File: src/rtl/seg_pkg.sv
// Shared seven-segment definitions: glyph type, blank constant and hex glyph lookup.
package seg_pkg;

  localparam int unsigned NIBBLE_W = 4;
  localparam int unsigned SEG_W    = 7;

  typedef logic [SEG_W-1:0] seg_t;

  localparam seg_t SEG_BLANK = 7'h7F;

  // Active-low cathodes, bit order {g,f,e,d,c,b,a}
  function automatic seg_t hex_glyph(input logic [NIBBLE_W-1:0] nib);
    seg_t g;
    case (nib)
      4'h0: g = 7'b1000000;
      4'h1: g = 7'b1111001;
      4'h2: g = 7'b0100100;
      4'h3: g = 7'b0110000;
      4'h4: g = 7'b0011001;
      4'h5: g = 7'b0010010;
      4'h6: g = 7'b0000010;
      4'h7: g = 7'b1111000;
      4'h8: g = 7'b0000000;
      4'h9: g = 7'b0010000;
      4'hA: g = 7'b0001000;
      4'hB: g = 7'b0000011;
      4'hC: g = 7'b1000110;
      4'hD: g = 7'b0100001;
      4'hE: g = 7'b0000110;
      default: g = 7'b0001110;
    endcase
    return g;
  endfunction

endpackage

File: src/rtl/seg_display_scanner_if.sv
// Bundle between the value producer (master) and the display scanner (slave).
interface seg_display_scanner_if
  import seg_pkg::*;
#(
  parameter int unsigned NUM_DIGITS = 4
) ();

  logic [NIBBLE_W*NUM_DIGITS-1:0] value;
  logic                           load;
  logic [NUM_DIGITS-1:0]          dp_mask;
  seg_t                           seg;
  logic                           dp;
  logic [NUM_DIGITS-1:0]          an;
  logic                           frame;

  modport master (output value, load, dp_mask, input seg, dp, an, frame);
  modport slave  (input value, load, dp_mask, output seg, dp, an, frame);

endinterface

File: src/rtl/seg_display_scanner_decoder.sv
// Shared hex-to-seven-segment decoder (active-low cathodes).
module seg_display_scanner_decoder
  import seg_pkg::*;
(
  input  logic [NIBBLE_W-1:0] nibble,
  output seg_t                seg
);

  assign seg = hex_glyph(nibble);

endmodule

File: src/rtl/seg_display_scanner.sv
// Time-multiplexed scanner for a common-anode multi-digit seven-segment display.
// Optional LEADING_ZERO_BLANK_EN blanks leading zero digits (digit 0 always shown).
module seg_display_scanner
  import seg_pkg::*;
#(
  parameter int unsigned NUM_DIGITS  = 4,
  parameter int unsigned REFRESH_DIV = 100000,
  parameter int unsigned DEAD_CYCLES = 2
) (
  input logic clk,
  input logic rst,
  seg_display_scanner_if.slave bus
);

  localparam int unsigned VALUE_W = NIBBLE_W * NUM_DIGITS;
  localparam int unsigned PRESC_W = (REFRESH_DIV > 1) ? $clog2(REFRESH_DIV) : 1;
  localparam int unsigned IDX_W   = (NUM_DIGITS > 1) ? $clog2(NUM_DIGITS) : 1;

  logic [PRESC_W-1:0]    presc;
  logic [IDX_W-1:0]      idx;
  logic [VALUE_W-1:0]    shadow;
  logic [VALUE_W-1:0]    disp;
  logic [NUM_DIGITS-1:0] an_q;
  seg_t                  seg_q;
  logic                  dp_q;
  logic                  frame_q;

  logic                presc_tc_c;
  logic                frame_start_c;
  logic                dead_c;
  logic                blank_c;
  logic [NIBBLE_W-1:0] nibble_c;
  seg_t                glyph_c;

  // Slot timing and current digit selection
  always_comb begin
    presc_tc_c    = (presc == PRESC_W'(REFRESH_DIV - 1));
    frame_start_c = (presc == '0) && (idx == '0);
    dead_c        = (presc < PRESC_W'(DEAD_CYCLES));
    nibble_c      = disp[NIBBLE_W*int'(idx) +: NIBBLE_W];
`ifdef LEADING_ZERO_BLANK_EN
    blank_c       = (idx != '0) && ((disp >> (NIBBLE_W*int'(idx))) == '0);
`else
    blank_c       = 1'b0;
`endif
  end

  seg_display_scanner_decoder u_decoder (
    .nibble (nibble_c),
    .seg    (glyph_c)
  );

  // The display copy happens while the index sits at the frame start, so a whole
  // frame always shows one snapshot; a LOAD in that same cycle lands next frame.
  always_ff @(posedge clk) begin
    if (rst) begin
      presc   <= '0;
      idx     <= '0;
      shadow  <= '0;
      disp    <= '0;
      an_q    <= '1;
      seg_q   <= SEG_BLANK;
      dp_q    <= 1'b1;
      frame_q <= 1'b0;
    end else begin
      presc <= presc_tc_c ? '0 : presc + PRESC_W'(1);
      if (presc_tc_c)
        idx <= (idx == IDX_W'(NUM_DIGITS - 1)) ? '0 : idx + IDX_W'(1);
      if (bus.load)
        shadow <= bus.value;
      if (frame_start_c)
        disp <= shadow;
      frame_q <= frame_start_c;
      if (dead_c) begin
        an_q  <= '1;
        seg_q <= SEG_BLANK;
        dp_q  <= 1'b1;
      end else begin
        an_q  <= ~(NUM_DIGITS'(1) << idx);
        seg_q <= blank_c ? SEG_BLANK : glyph_c;
        dp_q  <= ~bus.dp_mask[idx];
      end
    end
  end

  assign bus.an    = an_q;
  assign bus.seg   = seg_q;
  assign bus.dp    = dp_q;
  assign bus.frame = frame_q;

endmodule

File: src/flat_wrapper.sv
// flat-port wrapper written by rule: the top's interface ports become plain ports
module seg_display_scanner_flat import seg_pkg::*;
#(
  parameter int unsigned NUM_DIGITS  = 4,
  parameter int unsigned REFRESH_DIV = 100000,
  parameter int unsigned DEAD_CYCLES = 2
)
  (clk, rst, bus_value, bus_load, bus_dp_mask, bus_seg, bus_dp, bus_an, bus_frame);
  seg_display_scanner_if #(.NUM_DIGITS(NUM_DIGITS)) bus_i ();
  input logic clk;
  input logic rst;
  input wire logic [$bits(bus_i.value)-1:0] bus_value;
  input wire logic [$bits(bus_i.load)-1:0] bus_load;
  input wire logic [$bits(bus_i.dp_mask)-1:0] bus_dp_mask;
  output wire logic [$bits(bus_i.seg)-1:0] bus_seg;
  output wire logic [$bits(bus_i.dp)-1:0] bus_dp;
  output wire logic [$bits(bus_i.an)-1:0] bus_an;
  output wire logic [$bits(bus_i.frame)-1:0] bus_frame;
  assign bus_i.value = bus_value;
  assign bus_i.load = bus_load;
  assign bus_i.dp_mask = bus_dp_mask;
  assign bus_seg = bus_i.seg;
  assign bus_dp = bus_i.dp;
  assign bus_an = bus_i.an;
  assign bus_frame = bus_i.frame;
  seg_display_scanner #(.NUM_DIGITS(NUM_DIGITS), .REFRESH_DIV(REFRESH_DIV), .DEAD_CYCLES(DEAD_CYCLES)) u_core (.clk(clk), .rst(rst), .bus(bus_i));
endmodule
File: config.mk
export PLATFORM = ihp-sg13g2
export DESIGN_NAME = seg_display_scanner_flat
export DESIGN_NICKNAME = d
export VERILOG_FILES = /design/src/rtl/seg_pkg.sv /design/src/rtl/seg_display_scanner_if.sv /design/src/rtl/seg_display_scanner_decoder.sv /design/src/rtl/seg_display_scanner.sv /design/src/flat_wrapper.sv
export SDC_FILE = /design/constraint.sdc
export NUM_CORES = 1
export LEC_CHECK = 0
export ABC_AREA = 1
export BUFFER_PORTS_ARGS = -buffer_cell sg13g2_buf_4
export CAP_MARGIN = 20
export CORE_AREA = 18 18 103 126
export CTS_CLUSTER_SIZE = 8
export DETAILED_ROUTE_END_ITERATION = 10
export DIE_AREA = 0 0 121 144
export GPL_TIMING_DRIVEN = 0
export PLACE_DENSITY = 0.83
export SLEW_MARGIN = 25
export SYNTH_ARGS = -nofsm -noshare
export SYNTH_HDL_FRONTEND = slang
export SYNTH_SLANG_ARGS = --single-unit
File: constraint.sdc
create_clock -name clk -period 2.7 [get_ports clk]
set_input_delay 0.27 -clock clk [delete_from_list [all_inputs] [get_ports clk]]
set_output_delay 0.27 -clock clk [all_outputs]
set_load 0.03 [all_outputs]
After elaboration in Yosys (flattened, before gate mapping)
Memories as Yosys holds them, arrays and structs flattened. A register that Yosys moved wholly into a read port is not among the register bits.
Cells that the tools add are included.

storage, ports and cells
  memories kept = 1
  register bits = 57
  memory bits (read-only) = 112
  input port bits = 23
  output and inout port bits = 13
  word-level logic and storage cells = 26

cells by class
  equal/unequal tests = 2
  muxes and demuxes = 3
  $add $sub $neg = 2
  bitwise operators = 2
  magnitude comparators = 2
  shift-type cells = 2
  reduce and logical (&&, ||, !) cells = 5

memory list
  name              words  width  rd ports  clocked after memory_dff  write ports  RTL line       source
  (name not given)  16     7      1         1                         0            seg_pkg.sv:14  case (nib)

operators with widths
  cell                                                          number
  adder 17 x 1 -> 17 bit (second input constant)                1
  equality test 17 bit (second input constant)                  1
  logical NOT 17 bit                                            1
  less-than comparator 17 x 2 -> 1 bit (second input constant)  1
  indexed part select 16 x 5 -> 4 bit                           1
  NOT 4 bit                                                     1
  OR reduction 2 bit                                            2
  << shifter 1 x 2 -> 4 bit (first input constant)              1
  less-than comparator 2 x 3 -> 1 bit (second input constant)   1
  adder 2 x 1 -> 2 bit (second input constant)                  1
  binary-select mux 1 bit (select 2 bit)                        1
  equality test 2 bit (second input constant)                   1
  logical NOT 2 bit                                             1
  two-way mux 2 bit                                             1
  logical AND 1 bit                                             1
  two-way mux 1 bit                                             1
  NOT 1 bit                                                     1

Longest topological paths before layout
Gate-level depths: netlist of the first run.

  depth in word-level cells = 3
  mapped depth = 10
  gate-level depth less buffers = 10

Modules after synthesis
A second synthesis of the first run with hierarchy kept.

second synthesis, totals
  cell total of the unflattened synthesis = 314
  area total of the unflattened synthesis = 5265.0 µm²

by module, submodules not included
  module                       seq. area each (µm²)  area an instance (µm²)  cells each  instances
  seg_display_scanner          3135.3                4934.9                  280         1
  seg_display_scanner_decoder  0.0                   330.1                   34          1

Least setup slack after synthesis of the first run
No wires, ideal clock.

  path kind = reg-to-reg
  from = register u_core.presc[0]
  to = register u_core.presc[16]
  setup slack = 1.302 ns
  data arrival time = 1.279 ns
  buffers on the path = 0
  data required time = 2.581 ns
  stages on the path, launching flop included = 10
  clock period less this slack = 1.398 ns
  setup time = 0.119 ns
  path through = dfrbpq_1 nand2_2 nor3_2 nand4_1 nor3_2 nand4_1 nor3_2 nand3_1 nand2b_2 nor2b_2

between the ends
  longest elaborated chain between the ends = 2
  elaborated cells on any way between the ends = 3
  classes of those cells = 1 x add/sub; 1 x eq/ne; 1 x reduce/logical

RTL lines
  element                                                                         RTL line                   source
  from (decl)                                                                     seg_display_scanner.sv:19  logic [PRESC_W-1:0] presc;
  from (signal assigned)                                                          seg_display_scanner.sv:66  presc <= presc_tc_c ? '0 : presc + PRESC_W'(1);
  parallel branches: the longest is 2 deep, another holds adder 17 x 1 -> 17 bit  n/a

Several ways; the timed one is not identified.
A chain may end at the register's enable or synchronous reset.

Worst setup path in the final report of the first run
  from = register u_core.presc[5]
  to = register u_core.disp[7]

between the ends
  longest elaborated chain between the ends = 2

RTL lines
  element               RTL line                   source
  logical NOT 17 bit    seg_display_scanner.sv:38  frame_start_c = (presc == '0) && (idx == '0);
  logical AND 1 bit     seg_display_scanner.sv:38
  to (signal assigned)  seg_display_scanner.sv:72  disp <= shadow;
  to (decl)             seg_display_scanner.sv:22  logic [VALUE_W-1:0] disp;

No other way between the ends.

==> results of run 1 <==
==> stage by stage <==
| step | setup WS [ns] | cells | hold WS (ns) | total power [W] |
|---|---|---|---|---|
| finish | 0.991 | 439 | 0.0730 | 0.00218 |
| global route | 0.789 | 439 | 0.0545 | 0.00226 |
| CTS | 1.01 | 439 | 0.0670 | 0.00219 |
| detailed placement | 1.07 | 422 | 0.286 | 0.00151 |
| global placement | 1.11 | 410 | 0.283 | 0.00149 |
| floorplan | 1.30 | 375 | 0.269 | 0.00144 |
==> power by group through the flow <==
stage	clock network, W	logic [W]	registers, W
after detailed placement	0	0.000152	0.00135
after global routing	0.000741	0.000175	0.00135
after floorplan	0	0.0000823	0.00136
after CTS	0.000697	0.000154	0.00134
final	0.000685	0.000156	0.00134
after global placement	0	0.000140	0.00135
==> flip-flops by register name (all words and copies together), names as in the netlist <==
signal            cells
u_core.idx            2
u_core.disp          16
u_core.shadow        16
u_core.bus.an         4
u_core.bus.dp         1
u_core.bus.seg        7
u_core.presc         17
u_core.bus.frame      1
==> per-layer routing <==
metal	routed length (um)	track usage	vias to the layer above
Metal3	3330	0.106	72
Metal1	-	-	1289
Metal4	374	0.000518	0
Metal2	4700	0.193	995
Metal5	0	0	-
==> synth_stat cells <==
master	n	area [um2]
nor4_1	3	32.7
nand3b_1	2	25.4
nor4_2	1	21.8
tiehi	1	7.26
nor2b_2	1	12.7
nand2_1	35	254
inv_1	40	218
inv_4	1	10.9
nor2_1	32	232
nand2b_2	1	14.5
dfrbpq_1	64	3140
nor3_1	15	136
nor2b_1	2	18.1
and3_1	1	12.7
buf_1	11	79.8
a22oi_1	6	65.1
and2_1	3	27.2
o21ai_1	37	336
nand2_2	1	10.9
nor3_2	3	49.0
nand3_1	12	109
nand4_1	5	54.4
a21oi_1	35	318
==> path summary, 6_finish.rpt <==
check,endpoint,startpoint,cells past startpoint
setup / recovery,u_core.disp[7]$_SDFFE_PP0P_,u_core.presc[5]$_SDFF_PP0_,9
setup reg to reg,u_core.disp[7]$_SDFFE_PP0P_,u_core.presc[5]$_SDFF_PP0_,9
hold / removal,u_core.presc[4]$_SDFF_PP0_,rst,2
hold reg to reg,u_core.disp[10]$_SDFFE_PP0P_,u_core.shadow[10]$_SDFFE_PP0P_,2
==> cells by family after synthesis <==
family	share of synthesized area
and+or+nand+nor	0.195
AOI/OAI and AO/OA	0.139
DFF	0.605
buffers and inverters	0.0595
other	0.00140
==> worst max-delay path, delay by kind of cell, from the launching register on <==
family / cells / cell delay [ns]
simple gates: 5 / 0.79
buf+inv: 2 / 0.39
flops: 1 / 0.20
compound gates: 2 / 0.19
==> cell type report <==
| type | count | area [um2] |
|---|---|---|
| repair buffers | 47 | 595 |
| tie cells | 64 | 464 |
| fillers | 420 | 2320 |
| multi-input cells | 195 | 1730 |
| clock buffers | 17 | 392 |
| inverters | 41 | 229 |
| plain buffers | 11 | 79.8 |
| flip-flops and latches | 64 | 3140 |
==> run_summary.xml, run 1 <==
<?xml version="1.0" encoding="UTF-8"?>
<metrics>
  <group name="run_status">
    <metric name="status" unit="">complete, but fails checks</metric>
    <metric name="violations_in_the_final_reports" unit="">max-fanout violations</metric>
  </group>
  <group name="clocking">
    <metric name="post-cts-setup-buffer-count" unit="">0</metric>
    <metric name="cts.root.buffer_cell" unit="">buf_4</metric>
    <metric name="clock_latency" unit="ns">0.33</metric>
    <metric name="cts.clk_slew.worst_paths" unit="ns">0.03</metric>
    <metric name="cts-buffers-inserted" unit="">17</metric>
    <metric name="cts.htree.levels" unit="">4</metric>
    <metric name="clock_tree.buffer_depth" unit="">2</metric>
    <metric name="cts.repair.resized" unit="">0</metric>
    <metric name="tritoncts" unit="">built</metric>
    <metric name="cts-hold-fix-buffers" unit="">0</metric>
    <metric name="cts.sink_count" unit="">64</metric>
  </group>
  <group name="drt">
    <metric name="detailedRoute.firstIterationViolations" unit="">144</metric>
    <metric name="avgViaCountPerCell" unit="">5.37</metric>
    <metric name="route.detailed.drc" unit="">0</metric>
    <metric name="firstDrtPassIters" unit="">4</metric>
    <metric name="drt.antenna.violating_nets" unit="">0</metric>
    <metric name="mean_routed_wirelength_per_cell" unit="um">19.1</metric>
    <metric name="num_vias" unit="">2356</metric>
    <metric name="wirelength" unit="um">8400</metric>
  </group>
  <group name="placed_design">
    <metric name="placement.cell_area" unit="um2">6230</metric>
    <metric name="dp_hpwl" unit="um">6750</metric>
    <metric name="gp_congestion" unit="">0.475</metric>
    <metric name="buffer_ports.inserted" unit="">35</metric>
  </group>
  <group name="grt">
    <metric name="via_count_of_the_first_global_routing_pass" unit="">2320</metric>
    <metric name="grt_use_total" unit="">0.0729</metric>
    <metric name="grt_total_ovfl" unit="">0</metric>
    <metric name="grt_start_max_net_pins" unit="">17</metric>
    <metric name="grt_antenna_before_repair" unit="">0</metric>
    <metric name="grt_first_pass_wirelength" unit="um">14000</metric>
  </group>
  <group name="logic_synthesis">
    <metric name="synthesis.area_per_instance" unit="um2">16.6</metric>
    <metric name="syn_inst" unit="">312</metric>
    <metric name="seq_area_frac_synth" unit="">0.605</metric>
    <metric name="synth_seq_cells" unit="">64</metric>
    <metric name="post_synth_num_cell_types" unit="">23</metric>
    <metric name="syn_area" unit="um2">5180</metric>
    <metric name="ys.warnings.count" unit="">1</metric>
  </group>
  <group name="die">
    <metric name="die_width" unit="um">121</metric>
    <metric name="fp.coreArea" unit="um2">8940</metric>
    <metric name="effective_utilization_at_floorplan" unit="">0.579</metric>
    <metric name="n_tap_cell" unit="">0</metric>
    <metric name="i_o_pins" unit="">36</metric>
    <metric name="die_height" unit="um">144</metric>
    <metric name="std_cell_rows" unit="">28</metric>
    <metric name="fp.dieArea" unit="um2">17400</metric>
  </group>
  <group name="finish">
    <metric name="finalInstanceArea" unit="um2">6620</metric>
    <metric name="layout.nets" unit="">464</metric>
    <metric name="commonest_non_fill_non_tap_cells_in_the_layout" unit="">64 x dfrbpq_1, 64 x tiehi, 40 x inv_1, 37 x o21ai_1, 36 x buf_4</metric>
    <metric name="area_growth_syn_to_layout" unit="%">27.9</metric>
    <metric name="finalCoreUtilization" unit="">0.741</metric>
    <metric name="insertedDiodeCount" unit="">0</metric>
    <metric name="final_layout_size_suffix_gt1_frac" unit="">0.137</metric>
  </group>
  <group name="pwr">
    <metric name="sw_frac_of_total" unit="">0.161</metric>
    <metric name="power.leakage" unit="nW">181</metric>
    <metric name="power.net_switching" unit="W">0.000352</metric>
    <metric name="vdd.ir_drop.worst" unit="V">0.00554</metric>
    <metric name="power.density_cell_area" unit="nW/um2">330</metric>
    <metric name="intPower" unit="W">0.00183</metric>
    <metric name="seq_power_share" unit="">0.615</metric>
    <metric name="clkPwrFrac" unit="">0.314</metric>
    <metric name="combinational_power_share" unit="">0.071</metric>
  </group>
  <group name="timing">
    <metric name="finalSetupViolations" unit="">0</metric>
    <metric name="clock-skew-final" unit="ns">0.00659</metric>
    <metric name="setup_tns" unit="ns">0</metric>
    <metric name="layout_min_cycle_time" unit="ns">1.71</metric>
    <metric name="setup_repair_after_global_routing_missed_its_margin" unit="">no</metric>
    <metric name="upper_clock_frequency_limit" unit="GHz">0.585</metric>
    <metric name="post-route-period-util" unit="">0.633</metric>
    <metric name="slew_viol_final" unit="">0</metric>
    <metric name="maxSlewHeadroom" unit="">0.867</metric>
    <metric name="number_of_max_fanout_violations_in_the_final_report" unit="">1</metric>
    <metric name="worst_max_slew_pin_slew" unit="ns">0.334</metric>
    <metric name="endpoints_failing_hold" unit="">0</metric>
  </group>
  <group name="worst_setup_path">
    <metric name="worstPathMaxFanout" unit="">8</metric>
    <metric name="crit_type" unit="">flop to flop</metric>
    <metric name="worst_path_cell_chain" unit="">nor2_1 -&gt; nand3_1 -&gt; nor4_1 -&gt; nand3_1 -&gt; nor4_2 -&gt; buf_1 -&gt; buf_1 -&gt; o21ai_1 -&gt; a21oi_1</metric>
    <metric name="critical_path_arrival" unit="ns">1.91</metric>
    <metric name="worst_path_largest_cell_delay" unit="ns">0.30</metric>
    <metric name="critPathCaptureType" unit="">flop</metric>
    <metric name="critPathSlowestCell" unit="">nor4_2</metric>
    <metric name="r2r_slack" unit="ns">0.99</metric>
    <metric name="startpoint_type" unit="">flop</metric>
    <metric name="worstPathRequired" unit="ns">2.90</metric>
  </group>
  <group name="min_path">
    <metric name="min-delay-path-class" unit="">input port to flop</metric>
  </group>
  <group name="run">
    <metric name="cap_violations" unit="">0</metric>
  </group>
</metrics>
Power figures use the tool's default switching activity.
==> run 2, diff against run 1 <==
Settings changed: ABC_AREA 1 to 0, CORE_AREA 18 18 103 126 to 18 18 107 132, DIE_AREA 0 0 121 144 to 0 0 125 150, PLACE_DENSITY 0.83 to 0.8.
Clock period 2.7 ns to 1.61 ns, I/O delays scaled along.
==> run_summary.xml, run 2 <==
<?xml version="1.0" encoding="UTF-8"?>
<metrics>
  <group name="run_status">
    <metric name="status" unit="">complete, but fails checks</metric>
    <metric name="violations_in_the_final_reports" unit="">max-fanout violations</metric>
  </group>
  <group name="finish">
    <metric name="final_layout_size_suffix_gt1_frac" unit="">0.187</metric>
    <metric name="instances_no_fill" unit="">445</metric>
    <metric name="area_growth_syn_to_layout" unit="%">30.9</metric>
    <metric name="largest_register" unit="">u_core.presc</metric>
    <metric name="commonest_non_fill_non_tap_cells_in_the_layout" unit="">64 x dfrbpq_1, 64 x tiehi, 37 x buf_4, 36 x nand2_1, 34 x nand2b_1</metric>
    <metric name="reg.largest.list" unit="">u_core.presc x17, u_core.disp x16, u_core.shadow x16</metric>
    <metric name="insertedDiodeCount" unit="">0</metric>
    <metric name="largest_register_ff_count" unit="">17</metric>
    <metric name="layout.nets" unit="">470</metric>
  </group>
  <group name="logic_synthesis">
    <metric name="yosys.area.top_type" unit="">dfrbpq_1</metric>
    <metric name="yosys_most_used_dff" unit="">dfrbpq_1</metric>
    <metric name="synthesis.area_per_instance" unit="um2">18.6</metric>
    <metric name="most_instantiated_library_cell_after_synthesis" unit="">dfrbpq_1</metric>
    <metric name="post_synth_num_cell_types" unit="">30</metric>
    <metric name="seq_area_frac_synth" unit="">0.563</metric>
    <metric name="synth_area_leaders" unit="">dfrbpq_1 56%, nand2b_1 5.5%, nand2_1 4.7%, a21oi_1 4.6%, nor2_1 3.8%</metric>
    <metric name="ys.warnings.count" unit="">1</metric>
    <metric name="synth_top_cells_by_count" unit="">64 x dfrbpq_1, 36 x nand2_1, 34 x nand2b_1, 29 x nor2_1, 28 x a21oi_1</metric>
    <metric name="syn_inst" unit="">300</metric>
    <metric name="synth_top_cell_area_share" unit="">0.563</metric>
    <metric name="synth_seq_cells" unit="">64</metric>
    <metric name="syn_area" unit="um2">5570</metric>
  </group>
  <group name="worst_setup_path">
    <metric name="worst_path_cell_chain" unit="">buf_4 -&gt; buf_1 -&gt; nor2_1 -&gt; nand2b_1 -&gt; nor4_2 -&gt; buf_8 -&gt; buf_8 -&gt; buf_1 -&gt; nand2b_1 -&gt; a21oi_2</metric>
    <metric name="startpoint_type" unit="">flop</metric>
    <metric name="worstPathRequired" unit="ns">1.82</metric>
    <metric name="crit_type" unit="">flop to flop</metric>
    <metric name="worstPathMaxFanout" unit="">8</metric>
    <metric name="worst_r2r_path_depth" unit="">10</metric>
    <metric name="critPathSlowestCell" unit="">nor4_2</metric>
    <metric name="worst_path_largest_cell_delay" unit="ns">0.18</metric>
    <metric name="critical_path_arrival" unit="ns">1.72</metric>
    <metric name="r2r_slack" unit="ns">0.10</metric>
    <metric name="critPathCaptureType" unit="">flop</metric>
  </group>
  <group name="die">
    <metric name="i_o_pins" unit="">36</metric>
    <metric name="fp.dieArea" unit="um2">18800</metric>
    <metric name="n_tap_cell" unit="">0</metric>
    <metric name="std_cell_rows" unit="">29</metric>
    <metric name="fp.coreArea" unit="um2">9680</metric>
    <metric name="die_width" unit="um">125</metric>
    <metric name="die_height" unit="um">150</metric>
    <metric name="effective_utilization_at_floorplan" unit="">0.575</metric>
  </group>
  <group name="timing">
    <metric name="finalSetupViolations" unit="">0</metric>
    <metric name="layout_min_cycle_time" unit="ns">1.51</metric>
    <metric name="upper_clock_frequency_limit" unit="GHz">0.662</metric>
    <metric name="setup_tns" unit="ns">0</metric>
    <metric name="slew_viol_final" unit="">0</metric>
    <metric name="clock-skew-final" unit="ns">0.00282</metric>
    <metric name="endpoints_failing_hold" unit="">0</metric>
    <metric name="setup_repair_after_global_routing_missed_its_margin" unit="">no</metric>
    <metric name="worst_max_slew_pin_slew" unit="ns">0.207</metric>
    <metric name="post-route-period-util" unit="">0.938</metric>
    <metric name="maxSlewHeadroom" unit="">0.918</metric>
    <metric name="number_of_max_fanout_violations_in_the_final_report" unit="">1</metric>
  </group>
  <group name="min_path">
    <metric name="min-delay-path-class" unit="">input port to flop</metric>
    <metric name="min_delay_path_depth" unit="">3</metric>
  </group>
  <group name="pwr">
    <metric name="sw_frac_of_total" unit="">0.161</metric>
    <metric name="power.leakage" unit="nW">203</metric>
    <metric name="seq_power_share" unit="">0.598</metric>
    <metric name="power.net_switching" unit="W">0.000598</metric>
    <metric name="combinational_power_share" unit="">0.087</metric>
    <metric name="intPower" unit="W">0.00311</metric>
    <metric name="power.density_cell_area" unit="nW/um2">509</metric>
    <metric name="vdd.ir_drop.worst" unit="V">0.00745</metric>
    <metric name="clkPwrFrac" unit="">0.315</metric>
  </group>
  <group name="drt">
    <metric name="num_vias" unit="">2434</metric>
    <metric name="wl_metal3" unit="um">3360</metric>
    <metric name="avgViaCountPerCell" unit="">5.47</metric>
    <metric name="firstDrtPassIters" unit="">4</metric>
    <metric name="detailedRoute.firstIterationViolations" unit="">120</metric>
    <metric name="wl_metal2" unit="um">5930</metric>
    <metric name="mean_routed_wirelength_per_cell" unit="um">21.9</metric>
    <metric name="wirelength" unit="um">9730</metric>
    <metric name="drt.antenna.violating_nets" unit="">0</metric>
    <metric name="metal4WireLength" unit="um">428</metric>
    <metric name="route.detailed.drc" unit="">0</metric>
  </group>
  <group name="placed_design">
    <metric name="gp_congestion" unit="">0.464</metric>
    <metric name="placed_cells_incl_taps" unit="">413</metric>
    <metric name="dp_hpwl" unit="um">7290</metric>
    <metric name="buffer_ports.inserted" unit="">35</metric>
  </group>
  <group name="grt">
    <metric name="grt_antenna_before_repair" unit="">0</metric>
    <metric name="grt_first_pass_wirelength" unit="um">15300</metric>
    <metric name="grt_total_ovfl" unit="">0</metric>
    <metric name="via_count_of_the_first_global_routing_pass" unit="">2423</metric>
    <metric name="grt_start_max_net_pins" unit="">17</metric>
    <metric name="grt_use_total" unit="">0.0764</metric>
  </group>
  <group name="clocking">
    <metric name="clock_tree.buffer_depth" unit="">2</metric>
    <metric name="cts.htree.levels" unit="">4</metric>
    <metric name="tritoncts" unit="">built</metric>
    <metric name="cts.clk_slew.worst_paths" unit="ns">0.03</metric>
    <metric name="cts-buffers-inserted" unit="">17</metric>
    <metric name="cts.root.buffer_cell" unit="">buf_4</metric>
    <metric name="cts.sink_count" unit="">64</metric>
    <metric name="clock_latency" unit="ns">0.33</metric>
  </group>
  <group name="run">
    <metric name="cap_violations" unit="">0</metric>
  </group>
</metrics>
==> run 2: repair_timing <==
action | in CTS | in global routing
setup buffers | 2 | 0
pin swaps | 1 | 0
endpoints found under the hold margin | 8 | 5
setup endpoints to repair | 23 | 15
gates resized for setup | 1 | 2
hold buffers | 8 | 5
==> run 2: power groups by stage <==
stage	Combinational, W	Clock (W)	Sequential [W]
2_1_floorplan	0.000163	0	0.00225
3_3_place_gp	0.000265	0	0.00224
3_5_place_dp	0.000287	0	0.00224
4_1_cts	0.000311	0.00119	0.00222
5_1_grt	0.000351	0.00126	0.00222
6_report	0.000321	0.00117	0.00222
==> run 2: final timing paths <==
check | start | endpoint
setup / recovery | u_core.idx[1]$_SDFFE_PP0P_ | u_core.disp[13]$_SDFFE_PP0P_
hold / removal | bus_value[5] | u_core.shadow[5]$_SDFFE_PP0P_
setup reg to reg | u_core.idx[1]$_SDFFE_PP0P_ | u_core.disp[13]$_SDFFE_PP0P_
hold reg to reg | u_core.shadow[5]$_SDFFE_PP0P_ | u_core.disp[5]$_SDFFE_PP0P_
==> run 2: critical path, delay by kind of cell, from the launching register on <==
kind	cells	cell delay, ns
flip-flops	1	0.17
AO/OA/AOI/OAI	1	0.05
buffers and inverters	5	0.62
AND/OR/NAND/NOR	4	0.53
==> run 2: layout make-up <==
class,instances,area [um2]
flip-flops and latches,64,3140
fillers,417,2390
multi-input cells,215,2200
repair buffers,65,864
tie cells,64,464
clock buffers,17,392
plain buffers,17,218
inverters,3,16.3
==> run 2: layer usage <==
| metal | global-route usage | part of all wire | vias up |
|---|---|---|---|
| Metal1 | - | - | 1300 |
| Metal2 | 0.224 | 0.61 | 1073 |
| Metal3 | 0.0957 | 0.35 | 61 |
| Metal4 | 0.00437 | 0.044 | 0 |
| Metal5 | 0 | 0 | - |
==> run 2: per-stage QoR <==
stage	instance area [um2]	power (W)	setup WS, ns	utilization	hold slack (ns)
floorplan	6030	0.00241	0.434	-	0.267
detailed placement	6640	0.00252	-0.0947	0.686	0.283
global route	7290	0.00384	0.00808	0.753	0.00156
global placement	6540	0.00250	0.243	0.675	0.280
finish	7290	0.00371	0.100	0.753	0.0174
CTS	7200	0.00372	0.0380	0.744	0.00291
==> run 2: kinds of logic after synthesis <==
group | Yosys count | synth area share
simple gates | 153 | 0.244
flops | 64 | 0.563
compound gates | 39 | 0.0684
buf+inv | 20 | 0.0420
xor+xnor | 18 | 0.0469
mux | 5 | 0.0342
other cells | 1 | 0.00130
==> run 3, diff against run 2 <==
Settings changed: BUFFER_PORTS_ARGS -buffer_cell sg13g2_buf_4 to not set, CORE_AREA 18 18 107 132 to 18 18 106 130, DIE_AREA 0 0 125 150 to 0 0 124 148, DONT_BUFFER_PORTS set to 1, PLACE_DENSITY 0.8 to 0.78.
==> run_summary.xml, run 3 (synthesis results as in run 2) <==
<?xml version="1.0" encoding="UTF-8"?>
<metrics>
  <group name="worst_setup_path">
    <metric name="setup.worst_path.end" unit="">u_core.disp[12]$_SDFFE_PP0P_</metric>
    <metric name="crit_type" unit="">flop to flop</metric>
    <metric name="critPathCaptureType" unit="">flop</metric>
    <metric name="worst_r2r_path_depth" unit="">10</metric>
    <metric name="reg2reg_from" unit="">u_core.idx[0]$_SDFFE_PP0P_</metric>
    <metric name="critical_path_arrival" unit="ns">1.68</metric>
    <metric name="r2r_slack" unit="ns">0.12</metric>
    <metric name="critical_path.reg2reg.endpoint" unit="">u_core.disp[12]$_SDFFE_PP0P_</metric>
    <metric name="worstPathMaxFanout" unit="">8</metric>
    <metric name="crit_start" unit="">u_core.idx[0]$_SDFFE_PP0P_</metric>
    <metric name="startpoint_type" unit="">flop</metric>
    <metric name="worstPathRequired" unit="ns">1.81</metric>
  </group>
  <group name="finish">
    <metric name="insertedDiodeCount" unit="">0</metric>
    <metric name="largest_register" unit="">u_core.presc</metric>
    <metric name="area_growth_syn_to_layout" unit="%">23.0</metric>
    <metric name="final_layout_size_suffix_gt1_frac" unit="">0.118</metric>
    <metric name="reg.largest.list" unit="">u_core.presc x17, u_core.disp x16, u_core.shadow x16</metric>
    <metric name="commonest_non_fill_non_tap_cells_in_the_layout" unit="">64 x dfrbpq_1, 64 x tiehi, 36 x nand2_1, 34 x nand2b_1, 29 x nor2_1</metric>
    <metric name="largest_register_ff_count" unit="">17</metric>
    <metric name="layout.nets" unit="">441</metric>
  </group>
  <group name="die">
    <metric name="i_o_pins" unit="">36</metric>
    <metric name="fp.dieArea" unit="um2">18400</metric>
    <metric name="fp.coreArea" unit="um2">9580</metric>
    <metric name="std_cell_rows" unit="">29</metric>
    <metric name="n_tap_cell" unit="">0</metric>
    <metric name="die_height" unit="um">148</metric>
    <metric name="effective_utilization_at_floorplan" unit="">0.582</metric>
    <metric name="die_width" unit="um">124</metric>
  </group>
  <group name="grt">
    <metric name="grt_use_total" unit="">0.0728</metric>
    <metric name="grt_total_ovfl" unit="">0</metric>
    <metric name="grt_start_max_net_pins" unit="">17</metric>
    <metric name="grt_first_pass_wirelength" unit="um">14500</metric>
    <metric name="grt_antenna_before_repair" unit="">0</metric>
    <metric name="via_count_of_the_first_global_routing_pass" unit="">2343</metric>
  </group>
  <group name="pwr">
    <metric name="vdd.ir_drop.worst" unit="V">0.00736</metric>
    <metric name="power.density_cell_area" unit="nW/um2">532</metric>
    <metric name="p_total" unit="W">0.00364</metric>
    <metric name="power.leakage" unit="nW">214</metric>
  </group>
  <group name="clocking">
    <metric name="cts-buffers-inserted" unit="">17</metric>
    <metric name="tritoncts" unit="">built</metric>
    <metric name="clock_latency" unit="ns">0.33</metric>
    <metric name="cts.htree.levels" unit="">4</metric>
    <metric name="clock_tree.buffer_depth" unit="">2</metric>
    <metric name="cts.sink_count" unit="">64</metric>
    <metric name="cts.clk_slew.worst_paths" unit="ns">0.03</metric>
    <metric name="cts.root.buffer_cell" unit="">buf_4</metric>
  </group>
  <group name="placed_design">
    <metric name="gp_congestion" unit="">0.483</metric>
    <metric name="dp_hpwl" unit="um">6630</metric>
    <metric name="buffer_ports.inserted" unit="">0</metric>
  </group>
  <group name="timing">
    <metric name="slew_viol_final" unit="">0</metric>
    <metric name="setup_repair_after_global_routing_missed_its_margin" unit="">no</metric>
    <metric name="finalSetupViolations" unit="">0</metric>
    <metric name="maxSlewHeadroom" unit="">0.901</metric>
    <metric name="post-route-period-util" unit="">0.924</metric>
    <metric name="layout_min_cycle_time" unit="ns">1.49</metric>
    <metric name="number_of_max_fanout_violations_in_the_final_report" unit="">1</metric>
    <metric name="upper_clock_frequency_limit" unit="GHz">0.672</metric>
    <metric name="setup_tns" unit="ns">0</metric>
    <metric name="worst_max_slew_pin_slew" unit="ns">0.248</metric>
    <metric name="clock-skew-final" unit="ns">0.00500</metric>
    <metric name="endpoints_failing_hold" unit="">0</metric>
  </group>
  <group name="drt">
    <metric name="route.detailed.drc" unit="">0</metric>
    <metric name="drt.antenna.violating_nets" unit="">0</metric>
    <metric name="detailedRoute.firstIterationViolations" unit="">83</metric>
    <metric name="mean_routed_wirelength_per_cell" unit="um">21.2</metric>
    <metric name="num_vias" unit="">2257</metric>
    <metric name="avgViaCountPerCell" unit="">5.43</metric>
    <metric name="wirelength" unit="um">8840</metric>
    <metric name="firstDrtPassIters" unit="">4</metric>
  </group>
  <group name="run">
    <metric name="cap_violations" unit="">0</metric>
  </group>
  <group name="run_status">
    <metric name="status" unit="">complete, but fails checks</metric>
    <metric name="violations_in_the_final_reports" unit="">max-fanout violations</metric>
  </group>
  <group name="min_path">
    <metric name="min-delay-path-class" unit="">input port to flop</metric>
    <metric name="hold_start" unit="">bus_load</metric>
  </group>
</metrics>
[run 3: final cells by class]
class                   count  area [um2]
flip-flops and latches     64        3140
inverters                   3        16.3
repair buffers             36         434
fillers                   433        2720
tie cells                  64         464
clock buffers              17         392
multi-input cells         215        2190
plain buffers              17         218
[run 3: layer usage]
metal | vias up | global-route usage | routed length [um] | share of wire
Metal5 | - | 0 | 0 | 0
Metal3 | 37 | 0.0954 | 3240 | 0.37
Metal2 | 989 | 0.211 | 5410 | 0.61
Metal1 | 1231 | - | - | -
Metal4 | 0 | 0.00104 | 187 | 0.021
[run 3: worst min-delay path by stage]
stage / endpoint / slack (ns) / depth (start not counted)
finish: u_core.shadow[2]$_SDFFE_PP0P_ / 0.05 / 3
global route: u_core.shadow[2]$_SDFFE_PP0P_ / 0.04 / 3
CTS: u_core.shadow[6]$_SDFFE_PP0P_ / 0.04 / 3
detailed placement: u_core.shadow[6]$_SDFFE_PP0P_ / 0.27 / 2
global placement: u_core.shadow[15]$_SDFFE_PP0P_ / 0.27 / 2
floorplan: u_core.shadow[15]$_SDFFE_PP0P_ / 0.27 / 2
[run 3: through the flow]
stage / cells / cell area [um2] / hold slack [ns] / setup WS, ns / util
final: 416 / 6850 / 0.0476 / 0.123 / 0.716
after floorplan: 363 / 6030 / 0.267 / 0.434 / -
after global placement: 363 / 6030 / 0.272 / 0.256 / 0.629
after CTS: 416 / 6850 / 0.0370 / 0.0392 / 0.715
after global routing: 416 / 6850 / 0.0386 / 0.00278 / 0.716
after detailed placement: 378 / 6140 / 0.275 / -0.0955 / 0.641
[run 3: worst max-delay path: stages, from the launching register on]
cell and delay, ns:
dfrbpq_1 0.18, buf_8 0.08, buf_2 0.14, nor2_1 0.10, nand2b_1 0.09, nor4_2 0.14
buf_2 0.14, buf_8 0.09, buf_1 0.22, nand2_2 0.09, a21oi_1 0.08
[run 3: timing repair]
item,in CTS,in global routing
pin swaps,1,0
gates resized for setup,0,4
endpoints found under the setup margin,14,21
hold buffers,18,0
setup buffers,3,0
hold endpoints to repair,16,0
[run 3: where the power goes]
part / switching, W / internal [W] / total [W]
combinational: 0.000119 / 0.000126 / 0.000245
clock: 0.000412 / 0.000747 / 0.00116
sequential: 0.0000439 / 0.00220 / 0.00224
